===== src/rtl/base_tag_arb_if.sv =====
// Request/grant and tag-release bundle for base_tag_arb.
// master: requesters (req_v, hold, free_*); slave: the arbiter (req_r, gnt_tag).
interface base_tag_arb_if #(
  parameter int nreq = 4,
  parameter int tagw = 3
);
  logic            hold;
  logic [nreq-1:0] req_v;
  logic [nreq-1:0] req_r;
  logic [tagw-1:0] gnt_tag;
  logic            free_v;
  logic [tagw-1:0] free_tag;

  modport master (
    output hold, req_v, free_v, free_tag,
    input  req_r, gnt_tag
  );

  modport slave (
    input  hold, req_v, free_v, free_tag,
    output req_r, gnt_tag
  );
endinterface


===== src/rtl/base_tag_arb.sv =====
// Round-robin tag allocator: grants the lowest free tag to the next requester.
// Ports: clk, reset_n (sync, active low), bus (slave), busy, free_cnt, empty;
// with BASE_TAG_ARB_ERR_EN defined also err / err_tag (sticky bad-free report).
module base_tag_arb #(
  parameter int nreq = 4,
  parameter int ntag = 8,
  parameter int tagw = $clog2(ntag),
  parameter int cntw = $clog2(ntag+1)
) (
  input  logic                 clk,
  input  logic                 reset_n,
  base_tag_arb_if.slave        bus,
  output logic [ntag-1:0]      busy,
  output logic [cntw-1:0]      free_cnt,
  output logic                 empty
`ifdef BASE_TAG_ARB_ERR_EN
  ,
  output logic                 err,
  output logic [tagw-1:0]      err_tag
`endif
);

  localparam int rrw = (nreq > 1) ? $clog2(nreq) : 1;

  logic [rrw-1:0]  rr;
  logic [rrw-1:0]  win;
  logic [rrw-1:0]  hi;
  logic [rrw-1:0]  lo;
  logic            hi_found;
  logic [tagw-1:0] ftag;
  logic            grant;
  logic            fv;
  logic [ntag-1:0] busy_nxt;
  logic [cntw-1:0] cnt_nxt;

  // Lowest requester at/above rr wins; else wrap to lowest overall.
  always_comb begin
    hi       = '0;
    lo       = '0;
    hi_found = 1'b0;
    for (int j = nreq-1; j >= 0; j--) begin
      if (bus.req_v[j]) begin
        lo = rrw'(j);
        if (rrw'(j) >= rr) begin
          hi       = rrw'(j);
          hi_found = 1'b1;
        end
      end
    end
    win = hi_found ? hi : lo;
  end

  always_comb begin
    ftag = '0;
    for (int j = ntag-1; j >= 0; j--) begin
      if (!busy[j]) ftag = tagw'(j);
    end
  end

  assign grant = reset_n & ~bus.hold & ~empty & (|bus.req_v);

  assign bus.req_r   = grant ? (nreq'(1) << win) : '0;
  assign bus.gnt_tag = ftag;

  // Only frees of an in-range, currently busy tag count.
  assign fv = bus.free_v
            & ({1'b0, bus.free_tag} < (tagw+1)'(ntag))
            & busy[bus.free_tag];

  always_comb begin
    busy_nxt = busy;
    if (grant) busy_nxt[ftag] = 1'b1;
    if (fv)    busy_nxt[bus.free_tag] = 1'b0;
  end

  assign cnt_nxt = free_cnt - cntw'(grant) + cntw'(fv);

  always_ff @(posedge clk) begin
    if (!reset_n) begin
      busy     <= '0;
      free_cnt <= cntw'(ntag);
      empty    <= 1'b0;
      rr       <= '0;
    end else begin
      busy     <= busy_nxt;
      free_cnt <= cnt_nxt;
      empty    <= (cnt_nxt == '0);
      if (grant) begin
        rr <= (win == rrw'(nreq-1)) ? '0 : win + 1'b1;
      end
    end
  end

`ifdef BASE_TAG_ARB_ERR_EN
  always_ff @(posedge clk) begin
    if (!reset_n) begin
      err     <= 1'b0;
      err_tag <= '0;
    end else if (bus.free_v && !fv) begin
      err <= 1'b1;
      if (!err) err_tag <= bus.free_tag;
    end
  end
`endif

endmodule


===== src/flat_wrapper.sv =====
// flat-port wrapper written by rule: the top's interface ports become plain ports
module base_tag_arb_flat 
#(
  parameter int nreq = 4,
  parameter int ntag = 8,
  parameter int tagw = $clog2(ntag),
  parameter int cntw = $clog2(ntag+1)
)
  (clk, reset_n, busy, free_cnt, empty, bus_hold, bus_req_v, bus_free_v, bus_free_tag, bus_req_r, bus_gnt_tag);
  base_tag_arb_if #(.nreq(nreq), .tagw(tagw)) bus_i ();
  input  logic clk;
  input  logic reset_n;
  output logic [ntag-1:0] busy;
  output logic [cntw-1:0] free_cnt;
  output logic empty;
  input wire logic [$bits(bus_i.hold)-1:0] bus_hold;
  input wire logic [$bits(bus_i.req_v)-1:0] bus_req_v;
  input wire logic [$bits(bus_i.free_v)-1:0] bus_free_v;
  input wire logic [$bits(bus_i.free_tag)-1:0] bus_free_tag;
  output wire logic [$bits(bus_i.req_r)-1:0] bus_req_r;
  output wire logic [$bits(bus_i.gnt_tag)-1:0] bus_gnt_tag;
  assign bus_i.hold = bus_hold;
  assign bus_i.req_v = bus_req_v;
  assign bus_i.free_v = bus_free_v;
  assign bus_i.free_tag = bus_free_tag;
  assign bus_req_r = bus_i.req_r;
  assign bus_gnt_tag = bus_i.gnt_tag;
  base_tag_arb #(.nreq(nreq), .ntag(ntag), .tagw(tagw), .cntw(cntw)) u_core (.clk(clk), .reset_n(reset_n), .bus(bus_i), .busy(busy), .free_cnt(free_cnt), .empty(empty));
endmodule

===== config.mk =====
export PLATFORM = ihp-sg13g2
export DESIGN_NAME = base_tag_arb_flat
export DESIGN_NICKNAME = d
export VERILOG_FILES = /design/src/rtl/base_tag_arb_if.sv /design/src/rtl/base_tag_arb.sv /design/src/flat_wrapper.sv
export SDC_FILE = /design/constraint.sdc
export NUM_CORES = 1
export LEC_CHECK = 0
export CAP_MARGIN = 10
export CELL_PAD_IN_SITES_DETAIL_PLACEMENT = 0
export CELL_PAD_IN_SITES_GLOBAL_PLACEMENT = 1
export CORE_MARGIN = 24
export CORE_UTILIZATION = 45
export CTS_CLUSTER_DIAMETER = 120
export DETAILED_ROUTE_END_ITERATION = 16
export DONT_BUFFER_PORTS = 1
export PLACE_DENSITY_LB_ADDON = 0.1
export SLEW_MARGIN = 10
export SYNTH_ARGS = -nofsm -noshare
export SYNTH_HDL_FRONTEND = slang
export SYNTH_SLANG_ARGS = --single-unit
export TNS_END_PERCENT = 100

===== constraint.sdc =====
create_clock -name clk -period 2 [get_ports clk]
set_clock_uncertainty 0.15 [all_clocks]
set_input_delay 0.1 -clock clk [delete_from_list [all_inputs] [get_ports clk]]
set_output_delay 0.1 -clock clk [all_outputs]
set_load 0.03 [all_outputs]

==> flow_summary.ini, run 1 <==
[synthesis]
synth.distinct_cells = 28
syn_inst = 129
syn-cell-area_um2 = 1890
synth_compound_area_share_pct = 12.1
seq_area_frac_synth_pct = 38.9
ys_ff_latch = 15
yosys.area_share.simple_pct = 31.0
synth_comb_area_leader = simple AND/OR/NAND/NOR gates
syn_avg_cell_area_um2 = 14.6
synthMuxAreaShare_pct = 9.70
synth_top_flop_cell = dfrbpq_1
yosysWarnings = 1
synthXorXnorAreaFrac_pct = 3.84

[timing]
drv_fanout = 0
timing.fmax_mhz = 651
worstMarginPinSlew_ns = 0.285
finalSetupTns_ns = 0
fin_crit_sh_pct = 76.8
finalSetupViolations = 0
relSlewSlack_pct = 88.6
setup_slack_ns = 0.464
hold_viol = 0
maxSlewViolCount = 0
period_minus_slack_ns = 1.54
rsz0062_at_grt = no

[worst_setup_path]
crit_start = u_core.busy[7]$_SDFF_PN0_
critPathLaunchType = register
path_cells = nand2b_1 > a21oi_1 > o21ai_1 > a21oi_1 > buf_1
r2r-end = u_core.empty$_SDFF_PN0_
critPathMostFrequentCell = a21oi_1
max_stage_delay_ns = 0.32
crit_path_end_kind = primary output
arrival_ns = 1.29
rrSetupSlack_ns = 0.50
cpMaxStageDelayCell = dfrbpq_1
critPathMaxFanout = 6
timing.rr.start = u_core.busy[2]$_SDFF_PN0_
crit_type = reg -> out
cp-endpoint = bus_gnt_tag[0]
reg2regPathDepth = 6
crit_required_ns = 1.75

[floorplan]
taps = 0
die_h_um = 113
fp-row-count = 16
core_area_um2 = 3890
die_w_um = 113
pin_count = 31
start_util_pct = 48.6
dieArea_um2 = 12700

[routing]
wl_per_cell_um = 25.8
num_vias = 921
drt_iter0_markers = 48
drc_errors = 0
drt-pass1-iter-count = 4
detail-route-antenna-nets = 0
viasPerCell = 5.94
drt_wl_total_um = 3990

[finish]
fill_cells = 228
diodes = 0
area_growth_pct = 13.1
drive_above_1_share_pct = 4.52
nNetsFinal = 167
final_core_util_pct = 54.9

[grt]
grt_pass1_wl_um = 6290
antenna_found_initial = 0
first_global_vias = 916
overflow = 0
grt_max_degree = 9
grt_use_total_pct = 4.67

[clock_network]
post-cts-setup-buffers = 0
cts_sinks = 15
cts_resized = 0
clkLatencyLatePin_ns = 0.18
cts.htree.levels = 2
root_buffer = buf_2
cts_buffer_depth = 2
cts_tree = built
hold_buffers = 6
path_clk_slew_ns = 0.05
numCtsBuffers = 5

[status]
status = complete, no violations

[power_and_ir_drop]
vdd_drop_max_mv = 1.86
leakagePower_uw = 0.117
power.density_nw_per_um2 = 307

[placement]
dp_hpwl_um = 3150
place.port_buffers = 0
pre_cts_ws_ns = 0.508
globalplace.congestion = 0.495

[job]
maxCapViolations = 0

[min_path]
hold_path_depth = 2
hold_path.class = in -> reg
-- flip-flops by register name, indices dropped and copies added (netlist names) --
name             flops
u_core.busy          8
u_core.free_cnt      4
u_core.rr            2
u_core.empty         1
-- power by group --
part / internal, µW / total (µW) / switching (µW)
Clock: 50.7 / 115 / 64.3
Sequential: 424 / 444 / 20.5
Combinational: 44.3 / 96.3 / 52.0
-- layer usage --
metal	part of all wire, %	wire [µm]	global-route usage, %
Metal2	53	2110	11.4
Metal3	46	1830	7.68
Metal4	1.5	60	0
Metal5	0	0	0
-- cells in the final DEF, fill, tap and decap left out, types with 2 or more instances in the layout --
cell,synthesis,routed
dfrbpq_1,15,15
tiehi,1,15
nor2_1,13,13
a21oi_1,10,10
inv_1,8,9
nor2b_1,8,8
mux2_1,8,8
o21ai_1,7,7
nor3_1,7,7
nand3_1,7,7
and2_1,6,6
dlygate4sd3_1,0,6
nand2b_1,5,5
nand2_1,5,5
buf_2,2,5
and3_1,4,4
buf_1,2,4
a22oi_1,3,3
xnor2_1,3,3
a221oi_1,2,2
or2_1,2,2
or4_1,2,2
nand4_1,2,2
xor2_1,2,2
-- stage by stage --
stage | instance area [µm²] | power (µW) | instances | hold WS (ns)
final | 2140 | 656 | 155 | 0.00478
after global routing | 2140 | 689 | 155 | 0.00822
after CTS | 2140 | 663 | 155 | 0.00527
after detailed placement | 1990 | 537 | 143 | 0.0413
after global placement | 1990 | 535 | 143 | 0.0443
after floorplan | 1990 | 522 | 143 | 0.0902
-- worst min-delay path by stage --
stage,from,endpoint,slack [ns]
after global routing,bus_free_tag[0],u_core.busy[5]$_SDFF_PN0_,0.008
final,reset_n,u_core.free_cnt[1]$_SDFF_PN0_,0.005
after CTS,reset_n,u_core.free_cnt[1]$_SDFF_PN0_,0.005
after detailed placement,reset_n,u_core.busy[4]$_SDFF_PN0_,0.04
after floorplan,bus_free_tag[1],u_core.busy[5]$_SDFF_PN0_,0.09
after global placement,reset_n,u_core.free_cnt[2]$_SDFF_PN0_,0.04
-- critical path: cells and delay by family (launching register included) --
kind / cells / cell delay, ns
AOI/OAI and AO/OA: 3 / 0.49
DFF: 1 / 0.32
buffers and inverters: 1 / 0.16
and+or+nand+nor: 1 / 0.12
-- synthesized netlist by cell type, types with 2 or more instances --
cell	n	area [µm²]
a21oi_1	10	90.7
a221oi_1	2	29.0
a22oi_1	3	32.5
and2_1	6	54.4
and3_1	4	50.8
buf_1	2	14.5
buf_2	2	18.1
dfrbpq_1	15	735
inv_1	8	43.5
mux2_1	8	145
nand2_1	5	36.3
nand2b_1	5	45.4
nand3_1	7	63.5
nand4_1	2	21.8
nor2_1	13	94.3
nor2b_1	8	72.6
nor3_1	7	63.5
o21ai_1	7	63.5
or2_1	2	18.1
or4_1	2	29.0
xnor2_1	3	43.5
xor2_1	2	29.0
-- layout make-up --
| type | count | area, µm² | share of cell area [%] |
|---|---|---|---|
| repair buffers | 10 | 127 | 5.95 |
| clock inverters | 1 | 5.44 | 0.255 |
| flip-flops and latches | 15 | 735 | 34.4 |
| multi-input cells | 101 | 1070 | 50.1 |
| inverters | 8 | 43.5 | 2.04 |
| clock buffers | 5 | 45.4 | 2.12 |
| tie cells | 15 | 109 | 5.10 |
-- cells by family (layout without fill, tap and decap cells) --
kind of cell | after synthesis | count (layout)
buf+inv | 12 | 24
compound gates | 23 | 23
other cells | 1 | 15
xor+xnor | 5 | 5
simple gates | 64 | 64
flops | 15 | 15
mux | 9 | 9
(Power assumes the default switching activity.)
==> run 2, diff against run 1 <==
--- a/config.mk
+++ b/config.mk
@@ -9,7 +9,7 @@
 export CELL_PAD_IN_SITES_DETAIL_PLACEMENT = 0
 export CELL_PAD_IN_SITES_GLOBAL_PLACEMENT = 1
 export CORE_MARGIN = 24
-export CORE_UTILIZATION = 45
+export CORE_UTILIZATION = 43
 export CTS_CLUSTER_DIAMETER = 120
 export DETAILED_ROUTE_END_ITERATION = 16
 export DONT_BUFFER_PORTS = 1
==> constraint.sdc (replaced) <==
create_clock -name clk -period 1.4 [get_ports clk]
set_clock_uncertainty 0.15 [all_clocks]
set_input_delay 0.07 -clock clk [delete_from_list [all_inputs] [get_ports clk]]
set_output_delay 0.07 -clock clk [all_outputs]
set_load 0.03 [all_outputs]
==> run 2 against run 1 <==
  * Register-to-register slack got worse by 0.40 ns
  * Critical path type is now reg -> reg
  * Critical endpoint is now u_core.free_cnt[1]$_SDFF_PN0_
  * Power is 47% higher
  * Core utilization is 2.8 points higher
  * Combinational power up 77%
  * Non-clock buffer count up 21
  * Final cell count increased by 14%
  * Sequential power increased by 41%
  * Worst setup slack got worse by 0.37 ns
==> flow_summary.ini, run 2 (synthesized netlist as in run 1, its figures left out) <==
[status]
status = complete, no violations

[finish]
largest_reg_flops = 8
fill_cells = 231
reg_top3 = u_core.busy x8, u_core.free_cnt x4, u_core.rr x2
drive_above_1_share_pct = 8.52
area_growth_pct = 22.5
multiInputGateArea_um2 = 1090
regArea_um2 = 735
final_common_cell = buf_1
mostFrequentLayoutCells = 22 x buf_1, 15 x dfrbpq_1, 15 x tiehi
final_core_util_pct = 57.7
nNetsFinal = 188
diodes = 0
top_register = u_core.busy

[clock_network]
path_clk_slew_ns = 0.05
clkLatencyLatePin_ns = 0.18
cts.htree.levels = 2
root_buffer = buf_2
numCtsBuffers = 5
cts_buffer_depth = 2
cts_tree = built
cts_sinks = 15

[worst_setup_path]
critPathMaxFanout = 4
crit_required_ns = 1.31
crit_type = reg -> reg
critPathLaunchType = register
reg2regPathDepth = 7
crit_path_end_kind = register
rrSetupSlack_ns = 0.1
arrival_ns = 1.21
timing.rr.start = u_core.busy[7]$_SDFF_PN0_
r2r-end = u_core.free_cnt[1]$_SDFF_PN0_

[timing]
period_minus_slack_ns = 1.30
worstMarginPinSlew_ns = 0.291
setup_slack_ns = 0.0960
finalSetupViolations = 0
whs_ns = 0.00845
hold_viol = 0
maxSlewViolCount = 0
drv_fanout = 0
timing.fmax_mhz = 767
fin_crit_sh_pct = 93.1
relSlewSlack_pct = 88.4

[power_and_ir_drop]
power.density_nw_per_um2 = 417
vdd_drop_max_mv = 4.06
leakagePower_uw = 0.114

[placement]
dp_hpwl_um = 3390
pre_cts_ws_ns = 0.0905
place.port_buffers = 0
globalplace.congestion = 0.485

[routing]
drt_wl_total_um = 4430
num_vias = 1016
wl_per_cell_um = 25.2
viasPerCell = 5.77
drc_errors = 0
detail-route-antenna-nets = 0
drt_iter0_markers = 55
drt-pass1-iter-count = 4

[grt]
first_global_vias = 1033
grt_pass1_wl_um = 6780
grt_max_degree = 9
grt_use_total_pct = 4.91
antenna_found_initial = 0
overflow = 0

[floorplan]
die_h_um = 114
dieArea_um2 = 13100
fp-row-count = 16
core_area_um2 = 4010
die_w_um = 114
taps = 0
start_util_pct = 47.1
pin_count = 31

[min_path]
hold_end = u_core.busy[4]$_SDFF_PN0_
hold_path.class = in -> reg
worstHoldStart = bus_free_tag[0]
hold_path_depth = 4

[job]
maxCapViolations = 0
==> run 2: worst max path at each step <==
stage	from	end	slack, ns	depth (start not counted)
after floorplan	u_core.busy[6]$_SDFF_PN0_	u_core.busy[3]$_SDFF_PN0_	0.01	6
after global placement	u_core.busy[5]$_SDFF_PN0_	u_core.busy[7]$_SDFF_PN0_	0.10	7
after detailed placement	u_core.busy[6]$_SDFF_PN0_	u_core.empty$_SDFF_PN0_	0.09	6
after CTS	u_core.rr[0]$_SDFFE_PN0P_	bus_req_r[3]	0.004	5
after global routing	u_core.rr[0]$_SDFFE_PN0P_	bus_req_r[3]	-0.02	5
final	u_core.busy[7]$_SDFF_PN0_	u_core.free_cnt[1]$_SDFF_PN0_	0.1	7
==> run 2: critical path: stages, from the launching register on <==
cell	delay (ns)
dfrbpq_1	0.19
mux2_1	0.13
mux4_1	0.23
nand2_2	0.07
buf_1	0.09
mux2_1	0.17
xnor2_1	0.09
nor2_1	0.05
==> run 2: where the power goes <==
part           switching [µW]  total [µW]  internal [µW]
registers                19.2         624            605
clock network            98.4         171           72.7
logic                    93.2         170           76.5
total                     211         965            754
==> run 2: cell type report <==
cell class                      count  share of cell area [%]
Timing Repair Buffer               31                    12.3
Clock buffer                        5                    1.96
Inverter                            8                    1.88
Clock inverter                      1                   0.235
Sequential cell                    15                    31.8
Tie cell                           15                    4.71
Multi-Input combinational cell    101                    47.1
==> run 2: what timing repair did <==
action / CTS / global route
setup endpoints to repair: 0 / 9
hold endpoints to repair: 14 / 0
setup buffers: 0 / 9
gates resized for setup: 0 / 6
hold buffers: 6 / 0
==> run 2: per-layer routing <==
layer	GRT usage (%)	up-vias	wire, µm
Metal1	-	539	-
Metal2	12.2	447	2250
Metal3	7.85	30	1990
Metal4	0.148	0	198
Metal5	0	-	0
==> run 2: per-stage QoR <==
stage | cell area, µm² | TNS, ns | total power [µW] | instances
after detailed placement | 2080 | 0 | 773 | 155
after global placement | 2080 | 0 | 769 | 155
after global routing | 2310 | -0.0271 | 1010 | 176
after CTS | 2220 | 0 | 955 | 167
after floorplan | 1990 | 0 | 745 | 143
final | 2310 | 0 | 965 | 176
==> run 3, diff against run 2 <==
--- a/config.mk
+++ b/config.mk
@@ -13,7 +13,7 @@
 export CTS_CLUSTER_DIAMETER = 120
 export DETAILED_ROUTE_END_ITERATION = 16
 export DONT_BUFFER_PORTS = 1
-export PLACE_DENSITY_LB_ADDON = 0.1
+export PLACE_DENSITY = 0.77
 export SLEW_MARGIN = 10
 export SYNTH_ARGS = -nofsm -noshare
 export SYNTH_HDL_FRONTEND = slang
==> run 3 against run 2 <==
  * Global-route usage up 0.081 points
  * Largest cell class unchanged
  * Critical path type is now reg -> out
  * Critical path depth fell by 2
  * Critical endpoint is now bus_req_r[3]
  * Clock-buffer cell count stayed put
  * Combinational power fell by 6%
==> flow_summary.ini, run 3 (synthesized netlist as in run 1, its figures left out) <==
[floorplan]
fp-row-count = 16
die_w_um = 114
start_util_pct = 47.1
core_area_um2 = 4010
die_h_um = 114
pin_count = 31
dieArea_um2 = 13100
taps = 0

[clock_network]
cts_tree = built
numCtsBuffers = 5
cts.htree.levels = 2
cts_sinks = 15
cts_buffer_depth = 2
root_buffer = buf_2
clkLatencyLatePin_ns = 0.19
path_clk_slew_ns = 0.05

[timing]
timing.fmax_mhz = 735
relSlewSlack_pct = 87.9
finalSetupViolations = 0
hold_viol = 0
rsz0062_at_grt = yes
fin_crit_sh_pct = 97.1
whs_ns = 0.0263
period_minus_slack_ns = 1.36
worstMarginPinSlew_ns = 0.303
drv_fanout = 0
maxSlewViolCount = 0

[routing]
viasPerCell = 6.02
drt-pass1-iter-count = 4
drc_errors = 0
wl_per_cell_um = 26.0
drt_wl_total_um = 4400
detail-route-antenna-nets = 0
num_vias = 1018
drt_iter0_markers = 62

[worst_setup_path]
crit_type = reg -> out
critPathLaunchType = register
critPathMaxFanout = 3
timing.rr.start = u_core.busy[6]$_SDFF_PN0_
arrival_ns = 1.14
crit_path_end_kind = primary output
crit_required_ns = 1.18
crit_start = u_core.rr[0]$_SDFFE_PN0P_

[finish]
final_core_util_pct = 56.3
multiInputGateArea_um2 = 1070
top_register = u_core.busy
reg_top3 = u_core.busy x8, u_core.free_cnt x4, u_core.rr x2
fin_area_um2 = 2250
area_growth_pct = 19.3
nNetsFinal = 181
diodes = 0
drive_above_1_share_pct = 5.92
fill_cells = 246
largest_reg_flops = 8
mostFrequentLayoutCells = 15 x buf_1, 15 x dfrbpq_1, 15 x tiehi
regArea_um2 = 735

[grt]
grt_use_total_pct = 4.99
grt_pass1_wl_um = 6780
overflow = 0
antenna_found_initial = 0
first_global_vias = 998
grt_max_degree = 9

[placement]
post_dp_cell_area_um2 = 2080
dp_hpwl_um = 3450
globalplace.congestion = 0.485
place.port_buffers = 0

[power_and_ir_drop]
leakagePower_uw = 0.115
vdd_drop_max_mv = 3.82
power.density_nw_per_um2 = 423

[min_path]
worstHoldStart = bus_free_tag[0]
hold_path.class = in -> reg

[status]
status = complete, no violations

[job]
maxCapViolations = 0
## run 3: cell types whose count changed in the layout (fill, tap and decap cells not counted), sizes merged
cell / delta
dlygate4sd3: +1
buf: -8
## run 3: layer usage
layer | part of all wire [%] | routed length [µm] | vias to the layer above | GRT usage (%)
Metal5 | 0 | 0 | - | 0
Metal4 | 3.7 | 165 | 0 | 0.0742
Metal3 | 44 | 1950 | 32 | 7.63
Metal2 | 52 | 2290 | 457 | 12.9
Metal1 | - | - | 529 | -
## run 3: cell type report
class | count | share of cell area (%)
Clock buffer | 5 | 2.01
Clock inverter | 1 | 0.242
Inverter | 8 | 1.93
Multi-Input combinational cell | 101 | 47.7
Sequential cell | 15 | 32.6
Tie cell | 15 | 4.83
Timing Repair Buffer | 24 | 10.7
## run 3: path summary, 6_finish.rpt
check | to | slack [ns] | depth (start not counted)
worst min register to register | u_core.busy[4]$_SDFF_PN0_ | 0.18 | 2
worst max register to register | u_core.empty$_SDFF_PN0_ | 0.11 | 6
worst min-delay path | u_core.busy[6]$_SDFF_PN0_ | 0.03 | 4
worst max-delay path | bus_req_r[3] | 0.04 | 5
## run 3: timing repair
action                     CTS  global route
setup endpoints to repair    0             5
hold endpoints to repair    14             0
hold buffers                 7             0
setup buffers                0             1
resized for setup            0             2
## run 3: metrics by stage
| step | power (µW) | worst slack (ns) | std cells | setup TNS [ns] |
|---|---|---|---|---|
| 2_1_floorplan | 745 | 0.0120 | 143 | 0 |
| 3_3_place_gp | 771 | 0.132 | 155 | 0 |
| 3_5_place_dp | 774 | 0.0969 | 155 | 0 |
| 4_1_cts | 959 | 0.0263 | 168 | 0 |
| 5_1_grt | 996 | -0.0686 | 169 | -0.136 |
| 6_report | 953 | 0.0401 | 169 | 0 |
## run 3: worst max-delay path, stage by stage (launching register included)
cell and delay [ns]:
dfrbpq_1 0.20, inv_1 0.05, a221oi_1 0.14, o21ai_1 0.14, nand2b_1 0.15, nor2_1 0.27
## run 3: report_power, final
part	switching [µW]	internal, µW	total, µW
sequential	18.0	605	623
combinational	89.7	70.0	160
clock	96.9	72.6	170
total	205	748	953
